$ cat src/rtl/fifo_pkg.sv
// Shared constants for the per-port FIFOs and the arbiter/demux stages that
// consume the packed word layout.
package fifo_pkg;

    localparam int FIFO_DATA_W = 10;
    localparam int FIFO_DEPTH  = 8;
    localparam int FIFO_ADDR_W = 3;

    // Packed word layout: dest [9:8], class [7:6], payload [5:0]
    localparam int DEST_HI    = 9;
    localparam int DEST_LO    = 8;
    localparam int CLASS_HI   = 7;
    localparam int CLASS_LO   = 6;
    localparam int PAYLOAD_HI = 5;
    localparam int PAYLOAD_LO = 0;

    typedef struct packed {
        logic [DEST_HI-DEST_LO:0]       dest;
        logic [CLASS_HI-CLASS_LO:0]     cls;
        logic [PAYLOAD_HI-PAYLOAD_LO:0] payload;
    } fifo_word_t;

endpackage

$ cat src/rtl/fifo_mem.sv
// DEPTH x DATA_W storage array: one synchronous write port and one registered
// read port. Only the read register is reset; the array itself is not.
module fifo_mem
    import fifo_pkg::*;
#(
    parameter int DATA_W = FIFO_DATA_W,
    parameter int DEPTH  = FIFO_DEPTH,
    parameter int ADDR_W = FIFO_ADDR_W
) (
    input  logic              clk,
    input  logic              reset,
    input  logic              wr_en,
    input  logic [ADDR_W-1:0] wr_addr,
    input  logic [DATA_W-1:0] wr_data,
    input  logic              rd_en,
    input  logic [ADDR_W-1:0] rd_addr,
    output logic [DATA_W-1:0] rd_data
);

    logic [DATA_W-1:0] mem_q [DEPTH];
    logic [DATA_W-1:0] rd_data_q;

    always_ff @(posedge clk) begin
        if (wr_en) begin
            mem_q[wr_addr] <= wr_data;
        end
    end

    // Read samples the pre-edge contents, so a same-slot write returns the old word.
    always_ff @(posedge clk) begin
        if (!reset) begin
            rd_data_q <= '0;
        end else if (rd_en) begin
            rd_data_q <= mem_q[rd_addr];
        end
    end

    assign rd_data = rd_data_q;

endmodule

$ cat src/rtl/fifo_umbral.sv
// Single-clock FIFO with programmable almost-full/almost-empty thresholds.
// Define FIFO_ERR_EN to add sticky overflow/underflow outputs.
module fifo_umbral
    import fifo_pkg::*;
#(
    parameter int DATA_W = FIFO_DATA_W,
    parameter int DEPTH  = FIFO_DEPTH,
    parameter int ADDR_W = FIFO_ADDR_W
) (
    input  logic              clk,
    input  logic              reset,
    input  logic              push,
    input  logic [DATA_W-1:0] data_in,
    input  logic              pop,
    output logic [DATA_W-1:0] data_out,
    output logic              valid_out,
    input  logic [ADDR_W:0]   th_af,
    input  logic [ADDR_W:0]   th_ae,
    output logic              full,
    output logic              empty,
    output logic              almost_full,
    output logic              almost_empty,
`ifdef FIFO_ERR_EN
    output logic              overflow,
    output logic              underflow,
`endif
    output logic [ADDR_W:0]   fill_count
);

    localparam logic [ADDR_W:0] FULL_COUNT = (ADDR_W+1)'(DEPTH);

    logic [ADDR_W-1:0] wr_ptr_q, wr_ptr_d;
    logic [ADDR_W-1:0] rd_ptr_q, rd_ptr_d;
    logic [ADDR_W:0]   count_q, count_d;
    logic              valid_q;
    logic              pop_ok, push_ok;

    assign empty        = (count_q == '0);
    assign full         = (count_q == FULL_COUNT);
    assign almost_full  = (count_q >= th_af);
    assign almost_empty = (count_q <= th_ae);
    assign fill_count   = count_q;
    assign valid_out    = valid_q;

    // A full FIFO still takes a push when a pop frees a slot on the same edge.
    assign pop_ok  = pop & ~empty;
    assign push_ok = push & (~full | pop_ok);

    always_comb begin
        wr_ptr_d = wr_ptr_q;
        rd_ptr_d = rd_ptr_q;
        count_d  = count_q;
        if (push_ok) begin
            wr_ptr_d = wr_ptr_q + 1'b1;
        end
        if (pop_ok) begin
            rd_ptr_d = rd_ptr_q + 1'b1;
        end
        case ({push_ok, pop_ok})
            2'b10:   count_d = count_q + 1'b1;
            2'b01:   count_d = count_q - 1'b1;
            default: count_d = count_q;
        endcase
    end

    always_ff @(posedge clk) begin
        if (!reset) begin
            wr_ptr_q <= '0;
            rd_ptr_q <= '0;
            count_q  <= '0;
            valid_q  <= 1'b0;
        end else begin
            wr_ptr_q <= wr_ptr_d;
            rd_ptr_q <= rd_ptr_d;
            count_q  <= count_d;
            valid_q  <= pop_ok;
        end
    end

`ifdef FIFO_ERR_EN
    logic overflow_q, underflow_q;

    always_ff @(posedge clk) begin
        if (!reset) begin
            overflow_q  <= 1'b0;
            underflow_q <= 1'b0;
        end else begin
            overflow_q  <= overflow_q | (push & full & ~pop_ok);
            underflow_q <= underflow_q | (pop & empty);
        end
    end

    assign overflow  = overflow_q;
    assign underflow = underflow_q;
`endif

    fifo_mem #(
        .DATA_W (DATA_W),
        .DEPTH  (DEPTH),
        .ADDR_W (ADDR_W)
    ) u_mem (
        .clk     (clk),
        .reset   (reset),
        .wr_en   (push_ok & reset),
        .wr_addr (wr_ptr_q),
        .wr_data (data_in),
        .rd_en   (pop_ok & reset),
        .rd_addr (rd_ptr_q),
        .rd_data (data_out)
    );

endmodule

$ cat config.mk
export PLATFORM = ihp-sg13g2
export DESIGN_NAME = fifo_umbral
export DESIGN_NICKNAME = d
export VERILOG_FILES = /design/src/rtl/fifo_pkg.sv /design/src/rtl/fifo_mem.sv /design/src/rtl/fifo_umbral.sv
export SDC_FILE = /design/constraint.sdc
export NUM_CORES = 1
export LEC_CHECK = 0
export BUFFER_PORTS_ARGS = -buffer_cell sg13g2_buf_1
export CORE_AREA = 20 20 156 159
export DETAILED_ROUTE_END_ITERATION = 12
export DIE_AREA = 0 0 176 179
export PLACE_DENSITY = 0.78
export SLEW_MARGIN = 10
export SYNTH_ARGS = -nofsm -noshare
export SYNTH_HDL_FRONTEND = slang
export SYNTH_SLANG_ARGS = --single-unit
$ cat constraint.sdc
create_clock -name clk -period 2.8 [get_ports clk]
set_input_delay 0.14 -clock clk [delete_from_list [all_inputs] [get_ports clk]]
set_output_delay 0.14 -clock clk [all_outputs]
set_load 0.005 [all_outputs]
$ cat ihp-sg13g2_excerpts/config.mk
# Excerpt of ihp-sg13g2/config.mk
# The design's config.mk overrides what is set with ?=.
export DONT_USE_CELLS += \
sg13g2_lgcp_1 \
sg13g2_sighold \
sg13g2_slgcp_1 \
sg13g2_dfrbp_2
export CORE_MARGIN ?= 17.5
export PLACE_DENSITY ?= 0.65
export MIN_ROUTING_LAYER    ?= Metal2
export MAX_ROUTING_LAYER    ?= Metal5
$ cat ihp-sg13g2_excerpts/tech.lef
# Excerpt of ihp-sg13g2/lef/sg13g2_tech.lef
LAYER Metal1
  TYPE ROUTING ;
  DIRECTION HORIZONTAL ;
  PITCH 0.42 ;
  WIDTH 0.16 ;
END Metal1
LAYER Metal2
  TYPE ROUTING ;
  DIRECTION VERTICAL ;
  PITCH 0.48 ;
  WIDTH 0.20 ;
END Metal2
LAYER Metal3
  TYPE ROUTING ;
  DIRECTION HORIZONTAL ;
  PITCH 0.42 ;
  WIDTH 0.20 ;
END Metal3
LAYER Metal4
  TYPE ROUTING ;
  DIRECTION VERTICAL ;
  PITCH 0.48 ;
  WIDTH 0.20 ;
END Metal4
LAYER Metal5
  TYPE ROUTING ;
  DIRECTION HORIZONTAL ;
  PITCH 0.42 ;
  WIDTH 0.20 ;
END Metal5
# Excerpt of ihp-sg13g2/lef/sg13g2_stdcell.lef
SITE CoreSite
  CLASS CORE ;
  SIZE 0.48 BY 3.78 ;
END CoreSite
$ cat ihp-sg13g2_excerpts/setRC.tcl
# Excerpt of ihp-sg13g2/setRC.tcl
# Resistance in kohm and capacitance in pF, per um of wire. Final timing uses extracted values instead.
set_layer_rc -layer Metal2 -resistance 2.53519E-03 -capacitance 1.69121E-04
set_layer_rc -layer Metal3 -resistance 1.54329E-03 -capacitance 1.82832E-04
set_layer_rc -layer Metal4 -resistance 6.31424E-04 -capacitance 1.66454E-04
set_layer_rc -layer Metal5 -resistance 6.84051E-04 -capacitance 8.57431E-05
set_wire_rc -signal -resistance 2.07259E-03 -capacitance 1.73072E-04
set_wire_rc -clock -resistance 2.48603E-03 -capacitance 1.44812E-04
$ cat ihp-sg13g2_excerpts/cells.lib
/* Excerpt of the cell library that the flow read, with its values unchanged. It holds, for a
   selection of cell families, the type with the most instances after synthesis (run 1). It also
   covers part of the worst setup path after layout (run 1). Some of that path's arcs have their
   delay table, in full. Everything else is left out. */
/* ihp-sg13g2/lib/sg13g2_stdcell_typ_1p20V_25C.lib */
library (sg13g2_stdcell_typ_1p20V_25C) {
  delay_model : table_lookup;
  capacitive_load_unit (1,pf);
  leakage_power_unit : "1pW";
  time_unit : "1ns";
  voltage_unit : "1V";
  input_threshold_pct_fall : 50;
  input_threshold_pct_rise : 50;
  nom_temperature : 25;
  nom_voltage : 1.2;
  output_threshold_pct_fall : 50;
  output_threshold_pct_rise : 50;
  slew_lower_threshold_pct_fall : 20;
  slew_lower_threshold_pct_rise : 20;
  slew_upper_threshold_pct_fall : 80;
  slew_upper_threshold_pct_rise : 80;
  operating_conditions (sg13g2_stdcell_typ_1p20V_25C) {
    process : 1;
    temperature : 25;
    voltage : 1.2;
  }
  lu_table_template (TIMING_DELAY_7x7ds1) {
    variable_1 : input_net_transition;
    variable_2 : total_output_net_capacitance;
  }
  cell (sg13g2_a21oi_1) {
    area : 9.072;
    cell_leakage_power : 114.477;
    pin (Y) {
      direction : "output";
      function : "!((A1*A2)+B1)";
      max_capacitance : 0.3;
    }
    pin (A1) {
      direction : "input";
      capacitance : 0.00301392;
      rise_capacitance : 0.00298592;
      fall_capacitance : 0.00304192;
    }
    pin (A2) {
      direction : "input";
      capacitance : 0.00304949;
      rise_capacitance : 0.00309582;
      fall_capacitance : 0.00300316;
    }
    pin (B1) {
      direction : "input";
      capacitance : 0.00287829;
      rise_capacitance : 0.0029488;
      fall_capacitance : 0.00280779;
    }
  }
  cell (sg13g2_buf_1) {
    area : 7.2576;
    cell_leakage_power : 110.317;
    pin (X) {
      direction : "output";
      function : "A";
      max_capacitance : 0.3;
    }
    pin (A) {
      direction : "input";
      capacitance : 0.00226339;
      rise_capacitance : 0.00229273;
      fall_capacitance : 0.00223405;
    }
  }
  cell (sg13g2_dfrbpq_1) {
    area : 48.9888;
    cell_leakage_power : 510.516;
    pin (Q) {
      direction : "output";
      function : "IQ";
      max_capacitance : 0.3;
    }
    pin (CLK) {
      direction : "input";
      capacitance : 0.00276968;
      rise_capacitance : 0.00296935;
      fall_capacitance : 0.00253673;
    }
    pin (D) {
      direction : "input";
      capacitance : 0.00141962;
      rise_capacitance : 0.00140953;
      fall_capacitance : 0.00142972;
    }
    pin (RESET_B) {
      direction : "input";
      capacitance : 0.00508666;
      rise_capacitance : 0.00509659;
      fall_capacitance : 0.00507838;
    }
    ff (IQ,IQN) {
      clear : "RESET_B'";
      clocked_on : "CLK";
      next_state : "D";
    }
  }
  cell (sg13g2_mux2_1) {
    area : 18.144;
    cell_leakage_power : 246.339;
    pin (X) {
      direction : "output";
      function : "(!S*A0)+(S*A1)";
      max_capacitance : 0.3;
    }
    pin (A0) {
      direction : "input";
      capacitance : 0.00278055;
      rise_capacitance : 0.00282301;
      fall_capacitance : 0.00273808;
    }
    pin (A1) {
      direction : "input";
      capacitance : 0.00288461;
      rise_capacitance : 0.0029269;
      fall_capacitance : 0.00284232;
    }
    pin (S) {
      direction : "input";
      capacitance : 0.00505031;
      rise_capacitance : 0.00509659;
      fall_capacitance : 0.00500403;
    }
  }
  cell (sg13g2_nand4_1) {
    area : 10.8864;
    pin (Y) {
      direction : "output";
      function : "!(A*B*C*D)";
      max_capacitance : 0.3;
      timing () {
        related_pin : "D";
        timing_sense : negative_unate;
        timing_type : combinational;
        cell_fall (TIMING_DELAY_7x7ds1) {
          index_1 ("0.0186, 0.0966, 0.174, 0.3294, 0.6408, 1.263, 2.5074");
          index_2 ("0.001, 0.0234, 0.039, 0.0648, 0.108, 0.18, 0.3");
          values ( \
            "0.0829563, 0.26089, 0.383439, 0.585524, 0.924268, 1.4886, 2.429", \
            "0.108794, 0.289985, 0.412895, 0.615797, 0.954387, 1.51909, 2.45905", \
            "0.1265, 0.313436, 0.436884, 0.639755, 0.978807, 1.54337, 2.48389", \
            "0.15249, 0.354015, 0.480567, 0.684932, 1.02435, 1.58912, 2.53059", \
            "0.187634, 0.422377, 0.557601, 0.77073, 1.11463, 1.68012, 2.62139", \
            "0.228723, 0.531543, 0.685669, 0.918641, 1.28188, 1.86062, 2.80524", \
            "0.284925, 0.693449, 0.885356, 1.15815, 1.56272, 2.18255, 3.1595" \
          );
        }
      }
    }
    pin (A) {
      direction : "input";
      capacitance : 0.00287103;
      rise_capacitance : 0.00290247;
      fall_capacitance : 0.00283958;
    }
    pin (B) {
      direction : "input";
      capacitance : 0.00301034;
      rise_capacitance : 0.00310698;
      fall_capacitance : 0.00291369;
    }
    pin (C) {
      direction : "input";
      capacitance : 0.00302907;
      rise_capacitance : 0.00313842;
      fall_capacitance : 0.00291972;
    }
    pin (D) {
      direction : "input";
      capacitance : 0.00299934;
      rise_capacitance : 0.00312127;
      fall_capacitance : 0.00287742;
    }
  }
  cell (sg13g2_nor2b_2) {
    area : 12.7008;
    pin (Y) {
      direction : "output";
      function : "!(A+!B_N)";
      max_capacitance : 0.6;
      timing () {
        related_pin : "B_N";
        timing_sense : positive_unate;
        timing_type : combinational;
        cell_rise (TIMING_DELAY_7x7ds1) {
          index_1 ("0.0186, 0.0966, 0.174, 0.3294, 0.6408, 1.263, 2.5074");
          index_2 ("0.001, 0.0468, 0.078, 0.1296, 0.216, 0.36, 0.6");
          values ( \
            "0.0785573, 0.213982, 0.30378, 0.452294, 0.700361, 1.11411, 1.80351", \
            "0.116584, 0.252127, 0.34221, 0.490906, 0.739416, 1.15316, 1.84362", \
            "0.14183, 0.278166, 0.368214, 0.51686, 0.765546, 1.17908, 1.86885", \
            "0.178896, 0.316831, 0.406917, 0.555457, 0.803968, 1.21797, 1.90772", \
            "0.230183, 0.372619, 0.462722, 0.611102, 0.859727, 1.27363, 1.96328", \
            "0.299348, 0.451771, 0.541562, 0.690273, 0.938432, 1.35275, 2.04218", \
            "0.39223, 0.563752, 0.653312, 0.801278, 1.05065, 1.46385, 2.15312" \
          );
        }
      }
    }
    pin (A) {
      direction : "input";
      capacitance : 0.00567165;
      rise_capacitance : 0.00582798;
      fall_capacitance : 0.00551533;
    }
    pin (B_N) {
      direction : "input";
      capacitance : 0.00268047;
      rise_capacitance : 0.00272502;
      fall_capacitance : 0.00263592;
    }
  }
  cell (sg13g2_o21ai_1) {
    area : 9.072;
    cell_leakage_power : 126.64;
    pin (Y) {
      direction : "output";
      function : "!((A1+A2)*B1)";
      max_capacitance : 0.3;
    }
    pin (A1) {
      direction : "input";
      capacitance : 0.00337155;
      rise_capacitance : 0.00346418;
      fall_capacitance : 0.00327892;
    }
    pin (A2) {
      direction : "input";
      capacitance : 0.0033406;
      rise_capacitance : 0.00352754;
      fall_capacitance : 0.00315366;
    }
    pin (B1) {
      direction : "input";
      capacitance : 0.00320963;
      rise_capacitance : 0.00329962;
      fall_capacitance : 0.00311964;
    }
  }
}
Cells and area after synthesis (run 1), for the excerpt's cell types:

Instances and area
* dfrbpq_1: count 101, area of all instances 4947.9 sq um
* mux2_1: count 82, area of all instances 1487.8 sq um
* a21oi_1: count 26, area of all instances 235.9 sq um
* o21ai_1: count 22, area of all instances 199.6 sq um
* buf_1: count 16, area of all instances 116.1 sq um
* nand4_1: count 7, area of all instances 76.2 sq um
* nor2b_2: count 2, area of all instances 25.4 sq um
* types not in the excerpt (28): count 117, area of all instances 1934.1 sq um
* all cells: count 373, area of all instances 9022.9 sq um

Slew, load and delay along the final worst setup path (run 1):

Loads are pin plus wire capacitance. Wire resistance can move a delay away from a plain table lookup.

* path kind: input to register
* arrival at the input port: 0.1400 ns

Arc by arc
* dlygate4sd3_1: pins A->X, transitions rise->rise, wire delay to the input 0.0000 ns, input transition 0.0000 ns, fanout 1, load capacitance 0.0042 pF, arc delay 0.3465 ns
* buf_1: pins A->X, transitions rise->rise, wire delay to the input 0.0000 ns, input transition 0.0387 ns, fanout 3, load capacitance 0.0126 pF, arc delay 0.0923 ns
* buf_1: pins A->X, transitions rise->rise, wire delay to the input 0.0001 ns, input transition 0.0598 ns, fanout 7, load capacitance 0.0361 pF, arc delay 0.1683 ns
* nor2b_2: pins B_N->Y, transitions rise->rise, wire delay to the input 0.0006 ns, input transition 0.1526 ns, fanout 3, load capacitance 0.0120 pF, arc delay 0.1675 ns
* nor2b_2: pins B_N->Y, transitions rise->rise, wire delay to the input 0.0001 ns, input transition 0.0716 ns, fanout 2, load capacitance 0.0099 pF, arc delay 0.1306 ns
* nand4_1: pins D->Y, transitions rise->fall, wire delay to the input 0.0001 ns, input transition 0.0725 ns, fanout 5, load capacitance 0.0431 pF, arc delay 0.4353 ns
* buf_1: pins A->X, transitions fall->fall, wire delay to the input 0.0005 ns, input transition 0.4866 ns, fanout 6, load capacitance 0.0516 pF, arc delay 0.2780 ns
* mux2_1: pins S->X, transitions fall->rise, wire delay to the input 0.0021 ns, input transition 0.1670 ns, fanout 1, load capacitance 0.0032 pF, arc delay 0.1746 ns

* data arrival time: 1.9367 ns
* data required time: 3.0220 ns
* setup slack: 1.0853 ns

==> flow_metrics.py, run 1 <==
metrics = {
    "timing": {
        "worst_pin_slew_ns": 0.5159,
        "final.setup.worst_slack_ns": 1.085,
        "hold_viol_final": 0,
        "rsz0062_at_grt": "false",
        "slew_headroom_pct": 79.43,
        "finClkSkew_ns": 0.005760,
        "period_minus_slack_ns": 1.715,
        "max_freq_mhz": 583.2,
        "fin_crit_sh_pct": 61.24,
        "slew_viol_final": 0,
        "tns_ns": 0,
        "drv_fanout": 1,
        "setup_viol": 0,
    },
    "clock_network": {
        "cts_root_buffer": "buf_4",
        "cts_max_level": 4,
        "clock_latency_ns": 0.34,
        "cts_setup_buffers": 0,
        "clk_path_buf_depth": 2,
        "cts_buffers": 17,
        "cts_tree": "built",
        "clk_pin_slew_worst_paths_ns": 0.04,
        "cts.sinks": 101,
    },
    "floorplan": {
        "tap_cells": 0,
        "core_um2": 18490,
        "dieWidth_um": 176,
        "fp.dieArea_um2": 31500,
        "initial_core_util_pct": 48.81,
        "row_count": 36,
        "io_pins": 41,
        "die_h_um": 179,
    },
    "synth": {
        "yosysMostFrequentCell": "dfrbpq_1",
        "ys_seq_area_share_pct": 54.84,
        "synth_common_cells": "dfrbpq_1 (101), mux2_1 (82), a21oi_1 (26), o21ai_1 (22), mux4_1 (20)",
        "synth.distinct_cells": 35,
        "synth.top_cell.area_share_pct": 54.84,
        "ys_ff_latch": 101,
        "syn_inst": 373,
        "synth_warnings": 1,
        "synthFlopType": "dfrbpq_1",
        "syn_avg_cell_area_um2": 24.19,
        "syn_area_um2": 9023,
        "synth_largest_area_cell": "dfrbpq_1",
        "synth.area.top_cells": "dfrbpq_1 (55%), mux2_1 (16%), mux4_1 (8.4%)",
    },
    "power": {
        "power_density_nw_per_um2": 330.9,
        "power_uw": 3365,
        "power.leakage_uw": 0.5743,
        "vdd_drop_max_uv": 4235,
    },
    "setup_path": {
        "cpMaxStageDelayCell": "nand4_1",
        "cp_cell_sequence": "dlygate4sd3_1 -> buf_1 -> buf_1 -> nor2b_2 -> nor2b_2 -> nand4_1 -> buf_1 -> mux2_1",
        "r2r_start": "fill_count[0]",
        "arrival_ns": 1.94,
        "path_class": "input port to flip-flop",
        "end_kind": "flip-flop",
        "startpoint": "reset",
        "cp_max_fo": 7,
        "rrSetupSlack_ns": 1.25,
        "worstRegToRegCells": 5,
        "endpoint": "u_mem.mem_q[0][1]",
        "cpMostUsedCell": "buf_1",
        "cp.required_ns": 3.02,
        "setup.worst_path.start_class": "input port",
        "reg2reg_to": "u_mem.mem_q[0][1]",
        "slowest_delay_ns": 0.44,
    },
    "finish": {
        "nNetsFinal": 546,
        "area_delta_synth_final_pct": 12.73,
        "drive_gt1_share_pct": 4.503,
        "fin_area_um2": 10170,
        "antenna_cells": 0,
        "final_cell_count_no_fill": 533,
    },
    "grt": {
        "grt_pass1_vias": 3311,
        "antenna_found_initial": 0,
        "groute.usage.overall_pct": 6.384,
        "grt-ovfl-total": 0,
        "grt_first_pass_wirelength_um": 22430,
        "grt_max_degree": 17,
    },
    "place": {
        "place_inst": 504,
        "gp_congestion": 0.4936,
        "placed_cell_area_um2": 9703,
        "portBuffers": 40,
        "preCtsSetupSlack_ns": 1.074,
        "hpwlAfterDp_um": 10810,
    },
    "flow_run": {
        "maxCapViolations": 0,
    },
    "drt": {
        "vias_per_cell": 5.765,
        "drc_errors": 0,
        "drt_wl_total_um": 14300,
        "wl_metal4_um": 184,
        "drt_iter0_drc": 132,
        "drt_first_pass_iters": 4,
        "routedWlPerCell_um": 26.84,
        "wl_metal3_um": 6236,
        "wl_metal2_um": 7876,
        "detail-route-antenna-nets": 0,
        "via_count": 3073,
    },
    "worst_hold_path": {
        "hp-class": "input port to flip-flop",
    },
    "run_status": {
        "status": "complete, but fails checks",
        "violations": "max-fanout violations",
    },
}
report_power, final:
group          switching, uW  internal, uW
sequential              66.1          2180
clock                    357           443
combinational            121           197
metrics by stage:
step | util (%) | hold WS (ns)
final | 55.03 | 0.08747
after global routing | 55.03 | 0.06702
after CTS | 55.03 | 0.07166
after detailed placement | 52.49 | 0.3102
after global placement | 52.49 | 0.3084
after floorplan | - | 0.2951
registers in the layout (all words and copies together), names as in the netlist:
register / cells
wr_ptr_q: 3
fill_count: 4
u_mem.rd_data: 10
valid_out: 1
rd_ptr_q: 3
u_mem.mem_q: 80
metal layers:
layer   vias to the layer above  part of all wire [%]  track usage (%)
Metal1                     1653                     -                -
Metal2                     1370                    55            16.53
Metal3                       48                    44            9.861
Metal4                        2                   1.3                0
Metal5                        -                 0.042                0
repair_timing:
action / CTS / global route
resized for setup: 0 / 0
endpoints found under the hold margin: 1 / 0
hold buffers: 1 / 0
worst min path at each step:
stage,start,to,slack [ns],cells after the start
5_1_grt,data_in[5],u_mem.mem_q[6][5],0.07,2
2_1_floorplan,valid_out,valid_out,0.30,0
4_1_cts,data_in[5],u_mem.mem_q[6][5],0.07,2
3_3_place_gp,u_mem.mem_q[2][3],u_mem.mem_q[2][3],0.31,1
6_report,data_in[5],u_mem.mem_q[6][5],0.09,2
3_5_place_dp,u_mem.mem_q[4][3],u_mem.mem_q[4][3],0.31,1
kinds of logic (layout without fill, tap and decap cells):
| kind of cell | after synthesis | after routing | synth area share, % |
|---|---|---|---|
| simple gates | 67 | 67 | 7.621 |
| buf+inv | 47 | 107 | 6.676 |
| compound gates | 52 | 52 | 5.368 |
| other cells | 1 | 101 | 0.08044 |
| flops | 101 | 101 | 54.84 |
| mux | 102 | 102 | 24.93 |
| xor+xnor | 3 | 3 | 0.4826 |
critical path: cells and delay by family:
kind / cells / cell delay, ns
mux: 1 / 0.17
simple gates: 3 / 0.74
buf+inv: 4 / 0.89
cell type report:
type / instances / area [um2]
clock buffer: 17 / 391.9
inverter: 7 / 41.73
sequential: 101 / 4948
multi-input combinational: 224 / 3466
fill: 971 / 8314
clock inverter: 11 / 59.88
timing repair buffer: 72 / 531.6
tie: 101 / 733.0
layout by cell type, fill, tap and decap left out, drive strengths merged, types with 2 or more instances in the layout:
cell type  instances
nand2              2
dfrbpq           101
nand2b            11
and2               4
and4               2
nor2               7
xor2               2
nand3b             4
nor2b             15
or4                2
mux2              82
nand4              7
nor3               3
tiehi            101
buf               88
or3                2
mux4              20
a22oi              2
nand3              4
inv               18
a21oi             26
and3               2
o21ai             22
(Power assumes the default switching activity.)
==> run 2: changes to the inputs <==
--- a/config.mk
+++ b/config.mk
@@ -5,11 +5,12 @@
 export SDC_FILE = /design/constraint.sdc
 export NUM_CORES = 1
 export LEC_CHECK = 0
+export ABC_AREA = 1
 export BUFFER_PORTS_ARGS = -buffer_cell sg13g2_buf_1
-export CORE_AREA = 20 20 156 159
+export CORE_AREA = 20 20 154 157
 export DETAILED_ROUTE_END_ITERATION = 12
-export DIE_AREA = 0 0 176 179
-export PLACE_DENSITY = 0.78
+export DIE_AREA = 0 0 174 177
+export PLACE_DENSITY = 0.81
 export SLEW_MARGIN = 10
 export SYNTH_ARGS = -nofsm -noshare
 export SYNTH_HDL_FRONTEND = slang
==> constraint.sdc (replaced) <==
create_clock -name clk -period 1.55 [get_ports clk]
set_input_delay 0.0775 -clock clk [delete_from_list [all_inputs] [get_ports clk]]
set_output_delay 0.0775 -clock clk [all_outputs]
set_load 0.005 [all_outputs]
==> flow_metrics.py, run 2 <==
metrics = {
    "run_status": {
        "status": "complete, but fails checks",
        "violations": "max-fanout violations",
    },
    "synth": {
        "ys_seq_area_share_pct": 56.36,
        "yosysMostFrequentCell": "nand2_1",
        "ys_ff_latch": 101,
        "syn_inst": 546,
        "synth_common_cells": "nand2_1 (104), dfrbpq_1 (101), o21ai_1 (95), nand3_1 (48), nand2b_1 (34)",
        "syn_area_um2": 8780,
        "syn_avg_cell_area_um2": 16.08,
        "synthFlopType": "dfrbpq_1",
        "synth.area.top_cells": "dfrbpq_1 (56%), o21ai_1 (9.8%), nand2_1 (8.6%)",
        "synth_largest_area_cell": "dfrbpq_1",
        "synth.top_cell.area_share_pct": 56.36,
        "synth.distinct_cells": 28,
        "synth_warnings": 1,
    },
    "drt": {
        "drt_wl_total_um": 16260,
        "routedWlPerCell_um": 22.68,
        "drt_iter0_drc": 216,
        "drt_first_pass_iters": 4,
        "vias_per_cell": 5.739,
        "drc_errors": 0,
        "detail-route-antenna-nets": 0,
        "via_count": 4115,
    },
    "timing": {
        "slew_headroom_pct": 88.73,
        "max_freq_mhz": 691.4,
        "rsz0062_at_grt": "false",
        "final.setup.worst_slack_ns": 0.1036,
        "hold_viol_final": 0,
        "finClkSkew_ns": 0.006727,
        "fin_crit_sh_pct": 93.32,
        "slew_viol_final": 0,
        "drv_fanout": 1,
        "worst_pin_slew_ns": 0.2827,
        "period_minus_slack_ns": 1.446,
        "setup_viol": 0,
        "tns_ns": 0,
    },
    "finish": {
        "drive_gt1_share_pct": 6.695,
        "antenna_cells": 0,
        "area_delta_synth_final_pct": 16.35,
        "nNetsFinal": 730,
        "final_common_cell": "nand2_1",
        "top_register": "u_mem.mem_q",
        "largest_register_ffs": 80,
        "layout_common_cells": "nand2_1 (104), dfrbpq_1 (101), tiehi (101)",
    },
    "power": {
        "power.leakage_uw": 0.5062,
        "power_uw": 6654,
        "power_density_nw_per_um2": 651.4,
        "vdd_drop_max_uv": 16050,
    },
    "floorplan": {
        "dieWidth_um": 174,
        "die_h_um": 177,
        "initial_core_util_pct": 49.73,
        "fp.dieArea_um2": 30800,
        "row_count": 35,
        "core_um2": 17650,
        "tap_cells": 0,
        "io_pins": 41,
    },
    "clock_network": {
        "cts_buffers": 17,
        "cts.sinks": 101,
        "cts_max_level": 4,
        "clock_latency_ns": 0.34,
        "cts_setup_buffers": 0,
        "cts_tree": "built",
        "ctsResizeCount": 0,
        "clk_pin_slew_worst_paths_ns": 0.04,
        "cts_root_buffer": "buf_4",
        "clk_path_buf_depth": 2,
    },
    "grt": {
        "grt_max_degree": 17,
        "groute.usage.overall_pct": 7.401,
        "antenna_found_initial": 0,
        "grt_pass1_vias": 4189,
        "grt_first_pass_wirelength_um": 26390,
        "grt-ovfl-total": 0,
    },
    "setup_path": {
        "end_kind": "flip-flop",
        "reg2reg_to": "u_mem.mem_q[2][5]",
        "cp_cell_sequence": "nor3_2 -> nand3b_1 -> and2_2 -> nand2_2 -> or2_1 -> nor2_2 -> nand2_2 -> buf_1 -> o21ai_1",
        "rrSetupSlack_ns": 0.10,
        "arrival_ns": 1.65,
        "worstRegToRegCells": 9,
        "path_delay_family": "simple AND/OR/NAND/NOR gates",
        "cp_max_fo": 8,
        "cpMostUsedCell": "nand2_2",
        "cp_num_buf_inv": 1,
        "r2r_start": "fill_count[0]",
        "cp.required_ns": 1.75,
        "setup.worst_path.start_class": "flip-flop",
        "slowest_delay_ns": 0.28,
        "cpMaxStageDelayCell": "dfrbpq_1",
        "path_class": "flip-flop to flip-flop",
    },
    "worst_hold_path": {
        "min_to": "rd_ptr_q[0]",
        "holdCritStartpoint": "pop",
        "hp-class": "input port to flip-flop",
        "hold_path_depth": 3,
    },
    "place": {
        "gp_congestion": 0.5033,
        "portBuffers": 40,
        "hpwlAfterDp_um": 12660,
        "preCtsSetupSlack_ns": 0.1360,
    },
    "flow_run": {
        "maxCapViolations": 0,
    },
}
## run 2: timing repair
action,in CTS,in global routing
hold buffers,1,0
setup endpoints to repair,0,0
hold endpoints to repair,1,0
## run 2: metal layers
layer	global-route usage, %	up-vias	routed length (um)	share of wire [%]
Metal1	-	2133	-	-
Metal2	19.67	1862	8919	55
Metal3	10.99	120	6844	42
Metal4	0.04482	0	495	3.0
Metal5	0	-	0	0
## run 2: logic make-up (layout without fill, tap and decap cells)
| family | after synthesis | in the layout | synth area share (%) |
|---|---|---|---|
| AOI/OAI and AO/OA | 139 | 139 | 14.85 |
| xor gates and xnor gates | 3 | 3 | 0.4960 |
| buffers and inverters | 66 | 137 | 5.621 |
| DFF | 101 | 101 | 56.36 |
| other | 1 | 101 | 0.08267 |
| and+or+nand+nor | 236 | 236 | 22.59 |
## run 2: per-stage QoR
stage | cells | instance area (um2) | utilization, % | hold WS, ns
after floorplan | 646 | 9506 | - | 0.2100
after global placement | 688 | 9747 | 55.21 | 0.2757
after detailed placement | 688 | 9747 | 55.21 | 0.2810
after CTS | 717 | 10220 | 57.86 | 0.01906
after global routing | 717 | 10220 | 57.86 | 0.02728
final | 717 | 10220 | 57.86 | 0.03368
## run 2: final cells by class
class / count / area, um2
Sequential cell: 101 / 4948
Fill cell: 979 / 7439
Inverter: 32 / 177.8
Tie cell: 101 / 733.0
Multi-Input combinational cell: 378 / 3331
Clock buffer: 17 / 391.9
Clock inverter: 11 / 59.88
Timing Repair Buffer: 77 / 573.4
## run 2: how the worst max path moves through the flow
stage / start / cells after the start / end / slack [ns]
floorplan: fill_count[0] / 12 / fill_count[3] / 0.43
global placement: fill_count[0] / 9 / u_mem.mem_q[2][3] / 0.19
detailed placement: fill_count[0] / 9 / u_mem.mem_q[2][5] / 0.14
CTS: fill_count[0] / 9 / u_mem.mem_q[2][5] / 0.12
global route: fill_count[0] / 9 / u_mem.mem_q[2][5] / 0.01
finish: fill_count[0] / 9 / u_mem.mem_q[2][5] / 0.10
## run 2: worst min-delay path, delay by kind of cell
kind,cells,cell delay (ns)
AO/OA/AOI/OAI,1,0.12
buffers and inverters,1,0.09
AND/OR/NAND/NOR,1,0.05
## run 2: report_power, final
part	total (uW)	internal, uW	switching [uW]
logic	923	370	553
clock network	1450	801	648
registers	4280	4110	176
total	6650	5280	1380
